## config.mk

```make
export PLATFORM = asap7
export DESIGN_NAME = cache_fill_fsm
export DESIGN_NICKNAME = d
export VERILOG_FILES = /design/src/rtl/cache_fill_fsm.sv
export SDC_FILE = /design/constraint.sdc
export NUM_CORES = 1
export LEC_CHECK = 0
export BUFFER_PORTS_ARGS = -buffer_cell BUFx2_ASAP7_75t_R
export CAP_MARGIN = 10
export CORE_ASPECT_RATIO = 1.1
export CORE_UTILIZATION = 49
export CORNER = WC
export DETAILED_ROUTE_END_ITERATION = 10
export PLACE_DENSITY = 0.87
export SLEW_MARGIN = 25
export SYNTH_ARGS = -nofsm -noshare
export SYNTH_HDL_FRONTEND = slang
export SYNTH_SLANG_ARGS = --single-unit
```

## constraint.sdc

```tcl
# times in ps, capacitances in fF
create_clock -name clk -period 430 [get_ports clk]
set_clock_uncertainty 5 [all_clocks]
set_input_delay 43 -clock clk [delete_from_list [all_inputs] [get_ports clk]]
set_output_delay 43 -clock clk [all_outputs]
set_load 0.5 [all_outputs]
```

## src/rtl/cache_fill_fsm.sv

```systemverilog
// Miss-handling controller between one cache and shared main memory: on a granted miss it
// streams one read per word of the block, writes each returned word, then pulses the tag write.
//
// state | meaning
// IDLE  | no fill in progress; waits for miss_detected & mem_grant
// FILL  | issuing block reads and collecting returns for the latched base
module cache_fill_fsm #(
   parameter int ADDR_W          = 16,
   parameter int DATA_W          = 16,
   parameter int WORDS_PER_BLOCK = 8
) (
   input  logic              clk,
   input  logic              rst,
   input  logic              miss_detected,
   input  logic [ADDR_W-1:0] miss_address,
   input  logic              mem_grant,
   input  logic              memory_data_valid,
   input  logic [DATA_W-1:0] memory_data_in,
   output logic              fsm_busy,
   output logic              mem_enable,
   output logic [ADDR_W-1:0] memory_address,
   output logic              write_data_array,
   output logic [ADDR_W-1:0] write_word_addr,
   output logic [DATA_W-1:0] write_data,
   output logic              write_tag_array
);

   localparam int WIDX_W = $clog2(WORDS_PER_BLOCK);
   localparam int CNT_W  = WIDX_W + 1;
   localparam int OFF_W  = WIDX_W + 1;
   localparam logic [CNT_W-1:0]  WPB      = CNT_W'(WORDS_PER_BLOCK);
   localparam logic [CNT_W-1:0]  LAST     = CNT_W'(WORDS_PER_BLOCK - 1);
   localparam logic [ADDR_W-1:0] OFF_MASK = ADDR_W'((1 << OFF_W) - 1);

   typedef enum logic {IDLE, FILL} state_t;

   state_t            state_q, state_d;
   logic [ADDR_W-1:0] base_q, base_d;
   logic [CNT_W-1:0]  issue_cnt_q, issue_cnt_d;
   logic [CNT_W-1:0]  recv_cnt_q, recv_cnt_d;

   // Offset is ORed into the block-aligned base and masked, so an address never carries out of its block.
   function automatic logic [ADDR_W-1:0] word_addr(input logic [ADDR_W-1:0] b,
                                                   input logic [CNT_W-1:0]  idx);
      return b | ((ADDR_W'(idx) << 1) & OFF_MASK);
   endfunction

   always_ff @(posedge clk or negedge rst) begin
      if (!rst) begin
         state_q     <= IDLE;
         base_q      <= '0;
         issue_cnt_q <= '0;
         recv_cnt_q  <= '0;
      end else begin
         state_q     <= state_d;
         base_q      <= base_d;
         issue_cnt_q <= issue_cnt_d;
         recv_cnt_q  <= recv_cnt_d;
      end
   end

   always_comb begin
      state_d          = state_q;
      base_d           = base_q;
      issue_cnt_d      = issue_cnt_q;
      recv_cnt_d       = recv_cnt_q;
      fsm_busy         = 1'b0;
      mem_enable       = 1'b0;
      memory_address   = '0;
      write_data_array = 1'b0;
      write_word_addr  = '0;
      write_data       = '0;
      write_tag_array  = 1'b0;

      case (state_q)
         IDLE: begin
            if (miss_detected && mem_grant) begin
               state_d     = FILL;
               base_d      = miss_address & ~OFF_MASK;
               issue_cnt_d = '0;
               recv_cnt_d  = '0;
            end
         end
         FILL: begin
            fsm_busy       = 1'b1;
            mem_enable     = (issue_cnt_q < WPB);
            memory_address = word_addr(base_q, issue_cnt_q);
            if (mem_enable) issue_cnt_d = issue_cnt_q + 1'b1;

            write_data_array = memory_data_valid && (recv_cnt_q < WPB);
            write_word_addr  = word_addr(base_q, recv_cnt_q);
            write_data       = memory_data_in;
            if (write_data_array) recv_cnt_d = recv_cnt_q + 1'b1;

            // Returns are counted, not timed: the last accepted word closes the fill.
            write_tag_array = write_data_array && (recv_cnt_q == LAST);
            if (write_tag_array) state_d = IDLE;
         end
         default: state_d = IDLE;
      endcase
   end

endmodule
```

# Word-level counts from Yosys, hierarchy flattened
# Index checks and enable logic that the tools add are counted.
[word_totals]
out_inout_bits = 52
regBits = 21
input_bits = 37
elab_cells = 36
[classes]
magnitude_cmp = 2
bitwise_logic = 3
reduce_logical = 6
n_addsub = 2
n_mux = 15
eq_ne = 4
[op_table]
columns = ["cell", "n"]
rows = [
  ["$mux 16", 3],
  ["$or 16x4->16", 2],
  ["$pmux 4 s2", 2],
  ["$mux 4", 3],
  ["$add 4x1->4 const B", 2],
  ["$lt 4x4->1 const B", 2],
  ["$mux 1", 6],
  ["$reduce_and 2->1", 3],
  ["$eq 4x3->1 const B", 1],
  ["$ne 2x1->1 const B", 2],
  ["$logic_and 1x1->1", 3],
  ["$ne 2x2->1 const B", 1],
  ["$pmux 1 s2", 1],
  ["$not 1->1", 1],
]

# Depth between registers and ports, before layout
# Gate-level depths: netlist of run 1.
[depth]
word_depth = 5
depth_mapped = 5
ltp_nobuf = 3

# Least setup slack after synthesis of run 1
# Ideal clock, no wire load.
[synth_timing]
kind = "register -> output"
startpoint = "register state_q"
endpoint = "output write_word_addr[10]"
path_buffers = 4
t_required_ps = 382.0
path_stages_with_launch = 6
path_slack_ps = 107.4
arrival_ps = 274.6
path_cell_list = "DFFASRHQNx1 BUFx12f BUFx4f BUFx3 NOR2x1 BUFx2"
[synth_via]
elab_chain_cells = 1
[synth_rtl]
columns = ["element", "line", "source"]
rows = [
  ["start, declared", "37", "state_t state_q, state_d;"],
  ["start signal, assigned", "55", "state_q <= state_d;"],
  ["$mux 16", "75", "case (state_q)"],
  ["end, declared", "23", "output logic [ADDR_W-1:0] write_word_addr,"],
]
# No other way between the ends.

# Worst setup path in the final report of run 1
[layout_timing]
startpoint = "register state_q"
endpoint = "output write_word_addr[7]"
# The elaborated chain is that of the path after synthesis.

==> results.cfg, run 1 <==
[global_route]
grt_pass1_vias = 1652
track_usage_pct = 8.32
grt_overflow = 0
top_usage_layer = M3
grt_pass1_wl_um = 706
m4_usage_pct = 2.10
use_m2_pct = 13.0
global_route.usage.m3_pct = 17.4
grt_max_degree = 26

[critical_path]
crit_start = state_q$_DFF_PN0_
cp_num_buf_inv = 3
path_delay_family = buffers and inverters
required_ps = 382
worstSetupStartpointType = flip-flop
r2r-end = issue_cnt_q[1]$_DFFE_PN0P_
cp-end-kind = output port
crit_chain = BUFx3 > BUFx2 > NOR2x1 > BUFx2
crit_fanout = 9
crit_type = reg2out
cpMaxStageDelayCell = DFFASRHQNx1
r2r-start = state_q$_DFF_PN0_
crit_top_cell = BUFx2
cpPeakStageDelay_ps = 99
rr_worst_depth = 4
worstSetupPathDepth = 4
r2r_slack_ps = 101
cp_data_arrival_time_ps = 340

[detailed_routing]
m4_length_um = 30
dr_total_vias = 1606
m2_length_um = 108
dr.pass1.iters = 2
detail_route.vias_per_cell = 5.44
route.detailed.drc = 0
avgRoutedWirePerCell_um = 1.48
routed_wl_um = 438
wl_m3_um = 221
postRouteAntennaNets = 0
drtIter0Drc = 13

[floorplanning]
die_y_um = 8.58
ioPinCount = 89
start_util_pct = 50.0
die_w_um = 7.98
core_area_um2 = 38.5
rows = 24
die_area_um2 = 68.4

[timing]
tightestPinTransition_ps = 93.0
setup_viol = 0
setup_tns_ps = 0
fin_ws_ps = 42.5
maxSlewViolCount = 0
hold_violations = 0
min_period_over_period_pct = 90.1
min_period_ps = 388
rsz0062_at_grt = no
slew_headroom_pct = 70.9
max_freq_ghz = 2.58

[min_path]
min_path_type = in2reg
hold_end = state_q$_DFF_PN0_
min-delay-start = miss_detected
worstHoldPathCells = 3

[synth]
synth_area_um2 = 19.3
synth_cells = 145
synth_warnings = 1
synth_area_per_cell_um2 = 0.133
yosysSeqAreaShare_pct = 41.3
ys_types = 28
synth_seq_cells = 21

[power]
ir_worst_vdd_mv = 2.34
finalPower_uw = 306
p_leak_nw = 256
pwr_density_cell_mw_per_mm2 = 11300

[finish]
instances_no_fill = 295
multi_input_area_um2 = 8.62
postLayoutCellArea_um2 = 27.0
insertedDiodeCount = 0
nets = 285
drive_gt1_share_pct = 54.3
nFillCells = 242
regArea_um2 = 7.96
area_growth_pct = 40.4

[clocking]
cts.repair.resized = 0
cts.clk_slew.worst_paths_ps = 60
root_buffer = BUFx2
cts_buffer_depth = 2
htreeDepth = 1
clk_latency_ps = 71
cts_buffers = 3
cts_sinks = 21
cts_tree = done

[place]
port_buffers = 82
placed_area_um2 = 25.6
dp.cells = 275
post-place-ws_ps = 89.2
hpwl_um = 351
place_congestion = 0.534

[run_status]
status = completed

[flow_run]
cap_viol_max_count = 0
metrics by stage:
step	hold WS, ps	utilization (%)
after floorplan	9.75	-
after global placement	67.8	66.4
after detailed placement	69.5	66.4
after CTS	2.17	70.0
after global routing	1.24	70.3
final	3.45	70.3
cells in the final DEF, fill, tap and decap left out, types with 3 or more instances in the layout:
cell type,synthesis,layout
AO21x1,14,14
OR3x1,3,3
NOR2x1,31,31
TIEHIx1,1,21
DFFASRHQNx1,21,21
BUFx2,18,103
INVx1,7,7
AND2x2,19,19
worst register-to-register path, stage by stage (launching register included):
cell,delay (ps)
DFFASRHQNx1,104
BUFx3,42
BUFx2,53
OR4x1,69
AOI22x1,23
worst max path at each step:
stage	end	slack (ps)
after floorplan	write_word_addr[10]	107
after global placement	write_tag_array	96
after detailed placement	issue_cnt_q[2]$_DFFE_PN0P_	89
after CTS	write_tag_array	2
after global routing	write_tag_array	28
final	write_word_addr[7]	42
repair_timing:
item	CTS	global route
hold buffers	15	0
setup buffers	0	1
hold endpoints to repair	33	0
setup endpoints to repair	0	1
routing by layer:
| layer | up-vias | part of all wire [%] |
|---|---|---|
| M7 | - | 0 |
| M6 | 0 | 0 |
| M5 | 0 | 18 |
| M4 | 83 | 6.8 |
| M3 | 117 | 50 |
| M2 | 779 | 25 |
| M1 | 627 | - |
Yosys cell counts:
| library cell | n | share of area (%) |
|---|---|---|
| AOI22x1 | 1 | 0.76 |
| AO32x1 | 2 | 1.2 |
| OR4x1 | 2 | 1.1 |
| NAND2x1 | 2 | 0.91 |
| DFFASRHQNx1 | 21 | 41 |
| INVx1 | 7 | 1.6 |
| OAI21x1 | 1 | 0.61 |
| AO21x2 | 1 | 0.53 |
| NOR2x1 | 31 | 14 |
| AO21x1 | 14 | 6.4 |
| BUFx2 | 18 | 6.8 |
| NAND3x2 | 1 | 1.5 |
| OA211x2 | 2 | 1.2 |
| AOI21x1 | 2 | 1.2 |
| OA21x2 | 2 | 1.1 |
| BUFx4f | 1 | 0.61 |
| BUFx3 | 3 | 1.4 |
| BUFx12f | 2 | 2.7 |
| AND3x4 | 1 | 1.1 |
| NOR2x2 | 1 | 0.76 |
| AND2x2 | 19 | 8.6 |
| TIEHIx1 | 1 | 0.23 |
| OR2x2 | 1 | 0.45 |
| TIELOx1 | 1 | 0.23 |
| INVx3 | 1 | 0.38 |
| AND4x1 | 2 | 1.1 |
| OR3x1 | 3 | 1.4 |
| AND3x1 | 2 | 0.91 |
flip-flops by register name (all words and copies together) (netlist names):
name and count:
base_q 12, issue_cnt_q 4, recv_cnt_q 4, state_q 1
power breakdown:
part	switching (mW)	total, mW	internal, mW
clock network	0.0147	0.0214	0.00666
logic	0.0744	0.180	0.106
registers	0.0245	0.104	0.0799
total	0.114	0.306	0.192
cell families (layout without fill, tap and decap cells):
| logic type | Yosys count | after routing | share of synthesized area, % |
|---|---|---|---|
| and+or+nand+nor | 65 | 65 | 31.8 |
| buffers and inverters | 32 | 113 | 13.5 |
| AOI/OAI and AO/OA | 25 | 25 | 12.9 |
| DFF | 21 | 21 | 41.3 |
| other | 2 | 23 | 0.454 |
layout make-up:
cell class	count	area share, %
Clock buffer	3	0.809
Tap cell	48	5.18
Inverter	8	1.40
Multi-Input combinational cell	90	31.9
Clock inverter	1	0.323
Tie cell	23	3.72
Timing Repair Buffer	101	27.3
Sequential cell	21	29.4
(Power assumes the default switching activity.)
==> run 2, diff against run 1 <==
--- a/config.mk
+++ b/config.mk
@@ -5,6 +5,7 @@
 export SDC_FILE = /design/constraint.sdc
 export NUM_CORES = 1
 export LEC_CHECK = 0
+export ABC_AREA = 1
 export BUFFER_PORTS_ARGS = -buffer_cell BUFx2_ASAP7_75t_R
 export CAP_MARGIN = 10
 export CORE_ASPECT_RATIO = 1.1
==> results.cfg, run 2 <==
[synth]
synth_area_um2 = 19.3
synth_seq_cells = 21
yosysMostFrequentCell = NOR2x1
async_flop_share_pct = 100
synth_common_cells = NOR2x1 (33), DFFASRHQNx1 (21), AND2x2 (18), BUFx2 (18)
synth_warnings = 1
synth_xor_area_share_pct = 2.49
synth_cells = 143
yosys.area_share.simple_pct = 32.3
synthFlopType = DFFASRHQNx1
synthAdderAreaFrac_pct = 0
yosysSeqAreaShare_pct = 41.2
synth_area_leader_cell = DFFASRHQNx1
synth_compound_area_share_pct = 12.6
synth_area_per_cell_um2 = 0.135
ys_types = 25
synth.area.top_cells = DFFASRHQNx1 (41%), NOR2x1 (15%), AND2x2 (8.1%)
synth_comb_area_leader = simple AND/OR/NAND/NOR gates
synth_top_area_share_pct = 41.2

[timing]
holdWs_ps = -0.768
setup_tns_ps = 0
hold_violations = 5
rsz0062_at_grt = no
setup_viol = 0
min_period_ps = 417
tightestPinTransition_ps = 169
min_period_over_period_pct = 96.9
max_freq_ghz = 2.40
maxSlewViolCount = 0
slew_headroom_pct = 47.2

[flow_run]
cap_viol_max_count = 0

[power]
combPwrFrac_pct = 22.0
ir_worst_vdd_mv = 1.10
pwr_density_cell_mw_per_mm2 = 3110
power.share.sequential_pct = 46.5
netSwitchingFraction_pct = 25.7
finalPower_uw = 86.5
pwr-share-clk_pct = 31.5
p_switching_uw = 22.2
p_int_uw = 64.0
p_leak_nw = 304

[place]
hpwl_um = 338
port_buffers = 82
place_congestion = 0.549

[detailed_routing]
route.detailed.drc = 0
dr.pass1.iters = 2
dr_total_vias = 1552
routed_wl_um = 444
detail_route.vias_per_cell = 5.26
postRouteAntennaNets = 0
avgRoutedWirePerCell_um = 1.51
drtIter0Drc = 31

[clocking]
cts_buffers = 3
cts_sinks = 21
cts_buffer_depth = 2
clk_latency_ps = 71
htreeDepth = 1
cts_tree = done
root_buffer = BUFx2
cts.clk_slew.worst_paths_ps = 58

[floorplanning]
die_w_um = 7.99
die_y_um = 8.59
start_util_pct = 50.2
rows = 24
core_area_um2 = 38.5
die_area_um2 = 68.6
ioPinCount = 89

[min_path]
min_path_type = in2async

[critical_path]
cp-end-kind = output port
r2r_slack_ps = 23
r2r-start = state_q$_DFF_PN0_
rr_worst_depth = 6
crit_type = reg2out
crit_fanout = 21
required_ps = 382
worstSetupStartpointType = flip-flop
cp_data_arrival_time_ps = 369
r2r-end = recv_cnt_q[1]$_DFFE_PN0P_

[finish]
drive_gt1_share_pct = 55.9
largest_reg_flops = 12
final_common_cell = BUFx2
top_register = base_q
reg_top3 = base_q: 12 flops, issue_cnt_q: 4 flops, recv_cnt_q: 4 flops
insertedDiodeCount = 0
most-common-layout-cells = BUFx2 (102), NOR2x1 (33), DFFASRHQNx1 (21), TIEHIx1 (21), AND2x2 (18)
nets = 285
area_growth_pct = 43.6

[global_route]
track_usage_pct = 8.15
grt_pass1_wl_um = 725
grt_overflow = 0
grt_pass1_vias = 1489
grt_max_degree = 26

[run_status]
status = finished with violations
violations = negative hold slack
## run 2: cell count changes after synthesis, sizes merged, moves of 3 or more
cell / delta
OAI21: +4
NAND2: +5
NAND3: +3
AND3: -3
OAI22: +3
AO21: -3
## run 2: how the worst max path moves through the flow
stage                                 start                        end
after detailed placement  state_q$_DFF_PN0_  recv_cnt_q[1]$_DFFE_PN0P_
final                     state_q$_DFF_PN0_         memory_address[11]
after global routing      state_q$_DFF_PN0_            write_tag_array
after global placement    state_q$_DFF_PN0_  recv_cnt_q[1]$_DFFE_PN0P_
after CTS                 state_q$_DFF_PN0_            write_tag_array
after floorplan           state_q$_DFF_PN0_             write_data[10]
## run 2: final cells by class
| class | count | area [um^2] |
|---|---|---|
| repair buffers | 100 | 7.33 |
| fillers | 205 | 10.7 |
| well taps | 48 | 1.40 |
| clock buffers | 4 | 0.423 |
| multi-input cells | 90 | 9.16 |
| tie cells | 23 | 1.01 |
| inverters | 8 | 0.423 |
| flip-flops and latches | 21 | 7.96 |
| repair inverters | 1 | 0.0583 |
## run 2: metrics by stage
| step | utilization (%) | hold WS, ps | cell area, um^2 | instances | worst slack, ps |
|---|---|---|---|---|---|
| global placement | 67.8 | 67.8 | 26.1 | 274 | 71.5 |
| CTS | 71.7 | 0.477 | 27.6 | 293 | 7.15 |
| global route | 72.1 | 0.0257 | 27.8 | 295 | 0.264 |
| finish | 72.1 | -0.768 | 27.8 | 295 | 13.4 |
| detailed placement | 67.8 | 68.9 | 26.1 | 274 | 70.6 |
| floorplan | - | 9.75 | 20.3 | 164 | 116 |
## run 2: power by group through the flow
stage	clock network, mW	registers (mW)	logic, mW
after global placement	0	0.0414	0.0172
final	0.0272	0.0402	0.0190
after detailed placement	0	0.0415	0.0174
after global routing	0.0288	0.0404	0.0200
after floorplan	0	0.0414	0.00860
after CTS	0.0276	0.0403	0.0190
## run 2: cell families (layout without fill, tap and decap cells)
family / after synthesis / count (layout)
flip-flops: 21 / 21
buffers and inverters: 30 / 113
AND/OR/NAND/NOR: 65 / 65
AO/OA/AOI/OAI: 22 / 22
XOR/XNOR: 3 / 3
other: 2 / 23
## run 2: timing repair
| action | in CTS | in global routing |
|---|---|---|
| resized for setup | 1 | 0 |
| setup endpoints to repair | 1 | 1 |
| setup buffers | 1 | 2 |
| hold buffers | 13 | 0 |
| hold endpoints to repair | 33 | 0 |
| gates cloned | 1 | 0 |
| pin swaps | 0 | 1 |
## run 2: worst max-delay path, stage by stage (launching register included)
cell and delay, ps:
DFFASRHQNx1 125, BUFx2 45, BUFx5 58, NOR2x1 31, BUFx2 35
## run 2: layer usage
| metal | part of all wire, % | wire (um) | up-vias | track usage [%] |
|---|---|---|---|---|
| M2 | 37 | 165 | 770 | 18.4 |
| M1 | - | - | 612 | - |
| M4 | 10 | 45 | 37 | 2.90 |
| M5 | 5.9 | 26 | 0 | 3.53 |
| M6 | 0 | 0 | 0 | 0 |
| M3 | 47 | 207 | 133 | 15.1 |
| M7 | 0 | 0 | - | 0 |
==> run 3, diff against run 2 <==
--- a/config.mk
+++ b/config.mk
@@ -13,6 +13,7 @@
 export CORNER = WC
 export DETAILED_ROUTE_END_ITERATION = 10
 export PLACE_DENSITY = 0.87
+export REMOVE_ABC_BUFFERS = 1
 export SLEW_MARGIN = 25
 export SYNTH_ARGS = -nofsm -noshare
 export SYNTH_HDL_FRONTEND = slang
==> results.cfg, run 3 (synthesis gave the netlist of run 2 again) <==
[finish]
instances_no_fill = 295
largest_reg_flops = 12
reg_top3 = base_q: 12 flops, issue_cnt_q: 4 flops, recv_cnt_q: 4 flops
drive_gt1_share_pct = 55.9
nFillCells = 207
most-common-layout-cells = BUFx2 (103), NOR2x1 (33), DFFASRHQNx1 (21), TIEHIx1 (21), AND2x2 (18)
regArea_um2 = 7.96
insertedDiodeCount = 0
area_growth_pct = 42.9
nets = 285
top_register = base_q
final_common_cell = BUFx2
post-route-util_pct = 71.8
multi_input_area_um2 = 9.16

[timing]
max_freq_ghz = 2.40
min_period_ps = 416
fin_ws_ps = 14.1
min_period_over_period_pct = 96.7
hold_violations = 3
slew_headroom_pct = 46.0
rsz0062_at_grt = no
maxSlewViolCount = 0
holdWs_ps = -0.317
tightestPinTransition_ps = 173
setup_viol = 0

[floorplanning]
rows = 24
core_area_um2 = 38.5
ioPinCount = 89
die_w_um = 7.99
die_area_um2 = 68.6
die_y_um = 8.59
start_util_pct = 50.2

[detailed_routing]
dr_total_vias = 1536
detail_route.vias_per_cell = 5.21
m2_length_um = 172
dr.pass1.iters = 2
route.detailed.drc = 0
m4_length_um = 65
wl_m3_um = 171
drtIter0Drc = 36
avgRoutedWirePerCell_um = 1.43
routed_wl_um = 422
postRouteAntennaNets = 0

[critical_path]
cp-end-kind = output port
r2r_slack_ps = 45
rr_worst_depth = 5
r2r-start = state_q$_DFF_PN0_
cp_data_arrival_time_ps = 368
required_ps = 382
crit_start = recv_cnt_q[0]$_DFFE_PN0P_
crit_end = write_tag_array
crit_type = reg2out
crit_fanout = 6
r2r-end = recv_cnt_q[2]$_DFFE_PN0P_
worstSetupStartpointType = flip-flop

[run_status]
status = finished with violations
violations = negative hold slack

[clocking]
cts.clk_slew.worst_paths_ps = 54
cts_sinks = 21
root_buffer = BUFx2
cts_buffer_depth = 2
htreeDepth = 1
cts_buffers = 3
clk_latency_ps = 70
cts_tree = done

[min_path]
min_path_type = in2async

[power]
pwr_density_cell_mw_per_mm2 = 2890
p_leak_nw = 299
ir_worst_vdd_mv = 0.781

[global_route]
grt_max_degree = 26
grt_pass1_vias = 1457
grt_overflow = 0
grt_pass1_wl_um = 693
track_usage_pct = 7.74

[place]
dp.cells = 273
port_buffers = 82
post-place-ws_ps = 67.8
hpwl_um = 323
place_congestion = 0.503

[flow_run]
cap_viol_max_count = 0
-- run 3: changes by cell type in the layout (fill, tap and decap cells not counted) --
cell / delta
BUFx10: -1
BUFx2: +1
-- run 3: repair_timing --
item / CTS / global route
setup buffers: 0 / 4
cloned: 0 / 1
hold buffers: 13 / 0
gates resized for setup: 1 / 0
endpoints found under the setup margin: 1 / 1
hold endpoints to repair: 33 / 0
-- run 3: worst min-delay path by stage --
stage / startpoint / endpoint / slack [ps] / depth (start not counted)
detailed placement: rst / base_q[6]$_DFFE_PN0P_ / 68 / 1
global route: mem_grant / state_q$_DFF_PN0_ / 2 / 3
CTS: rst / base_q[6]$_DFFE_PN0P_ / 1 / 2
global placement: rst / base_q[4]$_DFFE_PN0P_ / 67 / 1
floorplan: rst / base_q[10]$_DFFE_PN0P_ / 10 / 0
finish: rst / base_q[4]$_DFFE_PN0P_ / -0.3 / 2
-- run 3: area by class of cell --
class                           instances  share of cell area, %
Multi-Input combinational cell         90                   33.1
Sequential cell                        21                   28.8
Timing Repair Buffer                  100                   26.5
Tap cell                               48                   5.07
Tie cell                               23                   3.64
Inverter                                8                   1.53
Clock buffer                            4                   1.06
Timing Repair inverter                  1                  0.211
-- run 3: metal layers --
metal / share of wire, % / up-vias / track usage (%)
M1: - / 612 / -
M2: 41 / 776 / 18.4
M3: 41 / 130 / 12.3
M4: 15 / 18 / 5.27
M5: 3.1 / 0 / 2.48
M6: 0 / 0 / 0
M7: 0 / - / 0
-- run 3: per-stage QoR --
stage	cell area, um^2	power [mW]	TNS [ps]
global route	27.6	0.0825	0
CTS	27.3	0.0800	0
finish	27.6	0.0800	0
global placement	26.0	0.0585	0
floorplan	18.5	0.0483	-2076
detailed placement	26.0	0.0587	0
-- run 3: report_power, final --
part           internal, mW  switching (mW)
registers            0.0389         0.00129
clock network       0.00739          0.0134
logic                0.0118         0.00682
-- run 3: critical path, cell delays in order, from the launching register on --
cell and delay [ps]:
DFFASRHQNx1 135, NOR2x1 44, AND2x2 44, NAND2x1 28
INVx1 17, BUFx2 29
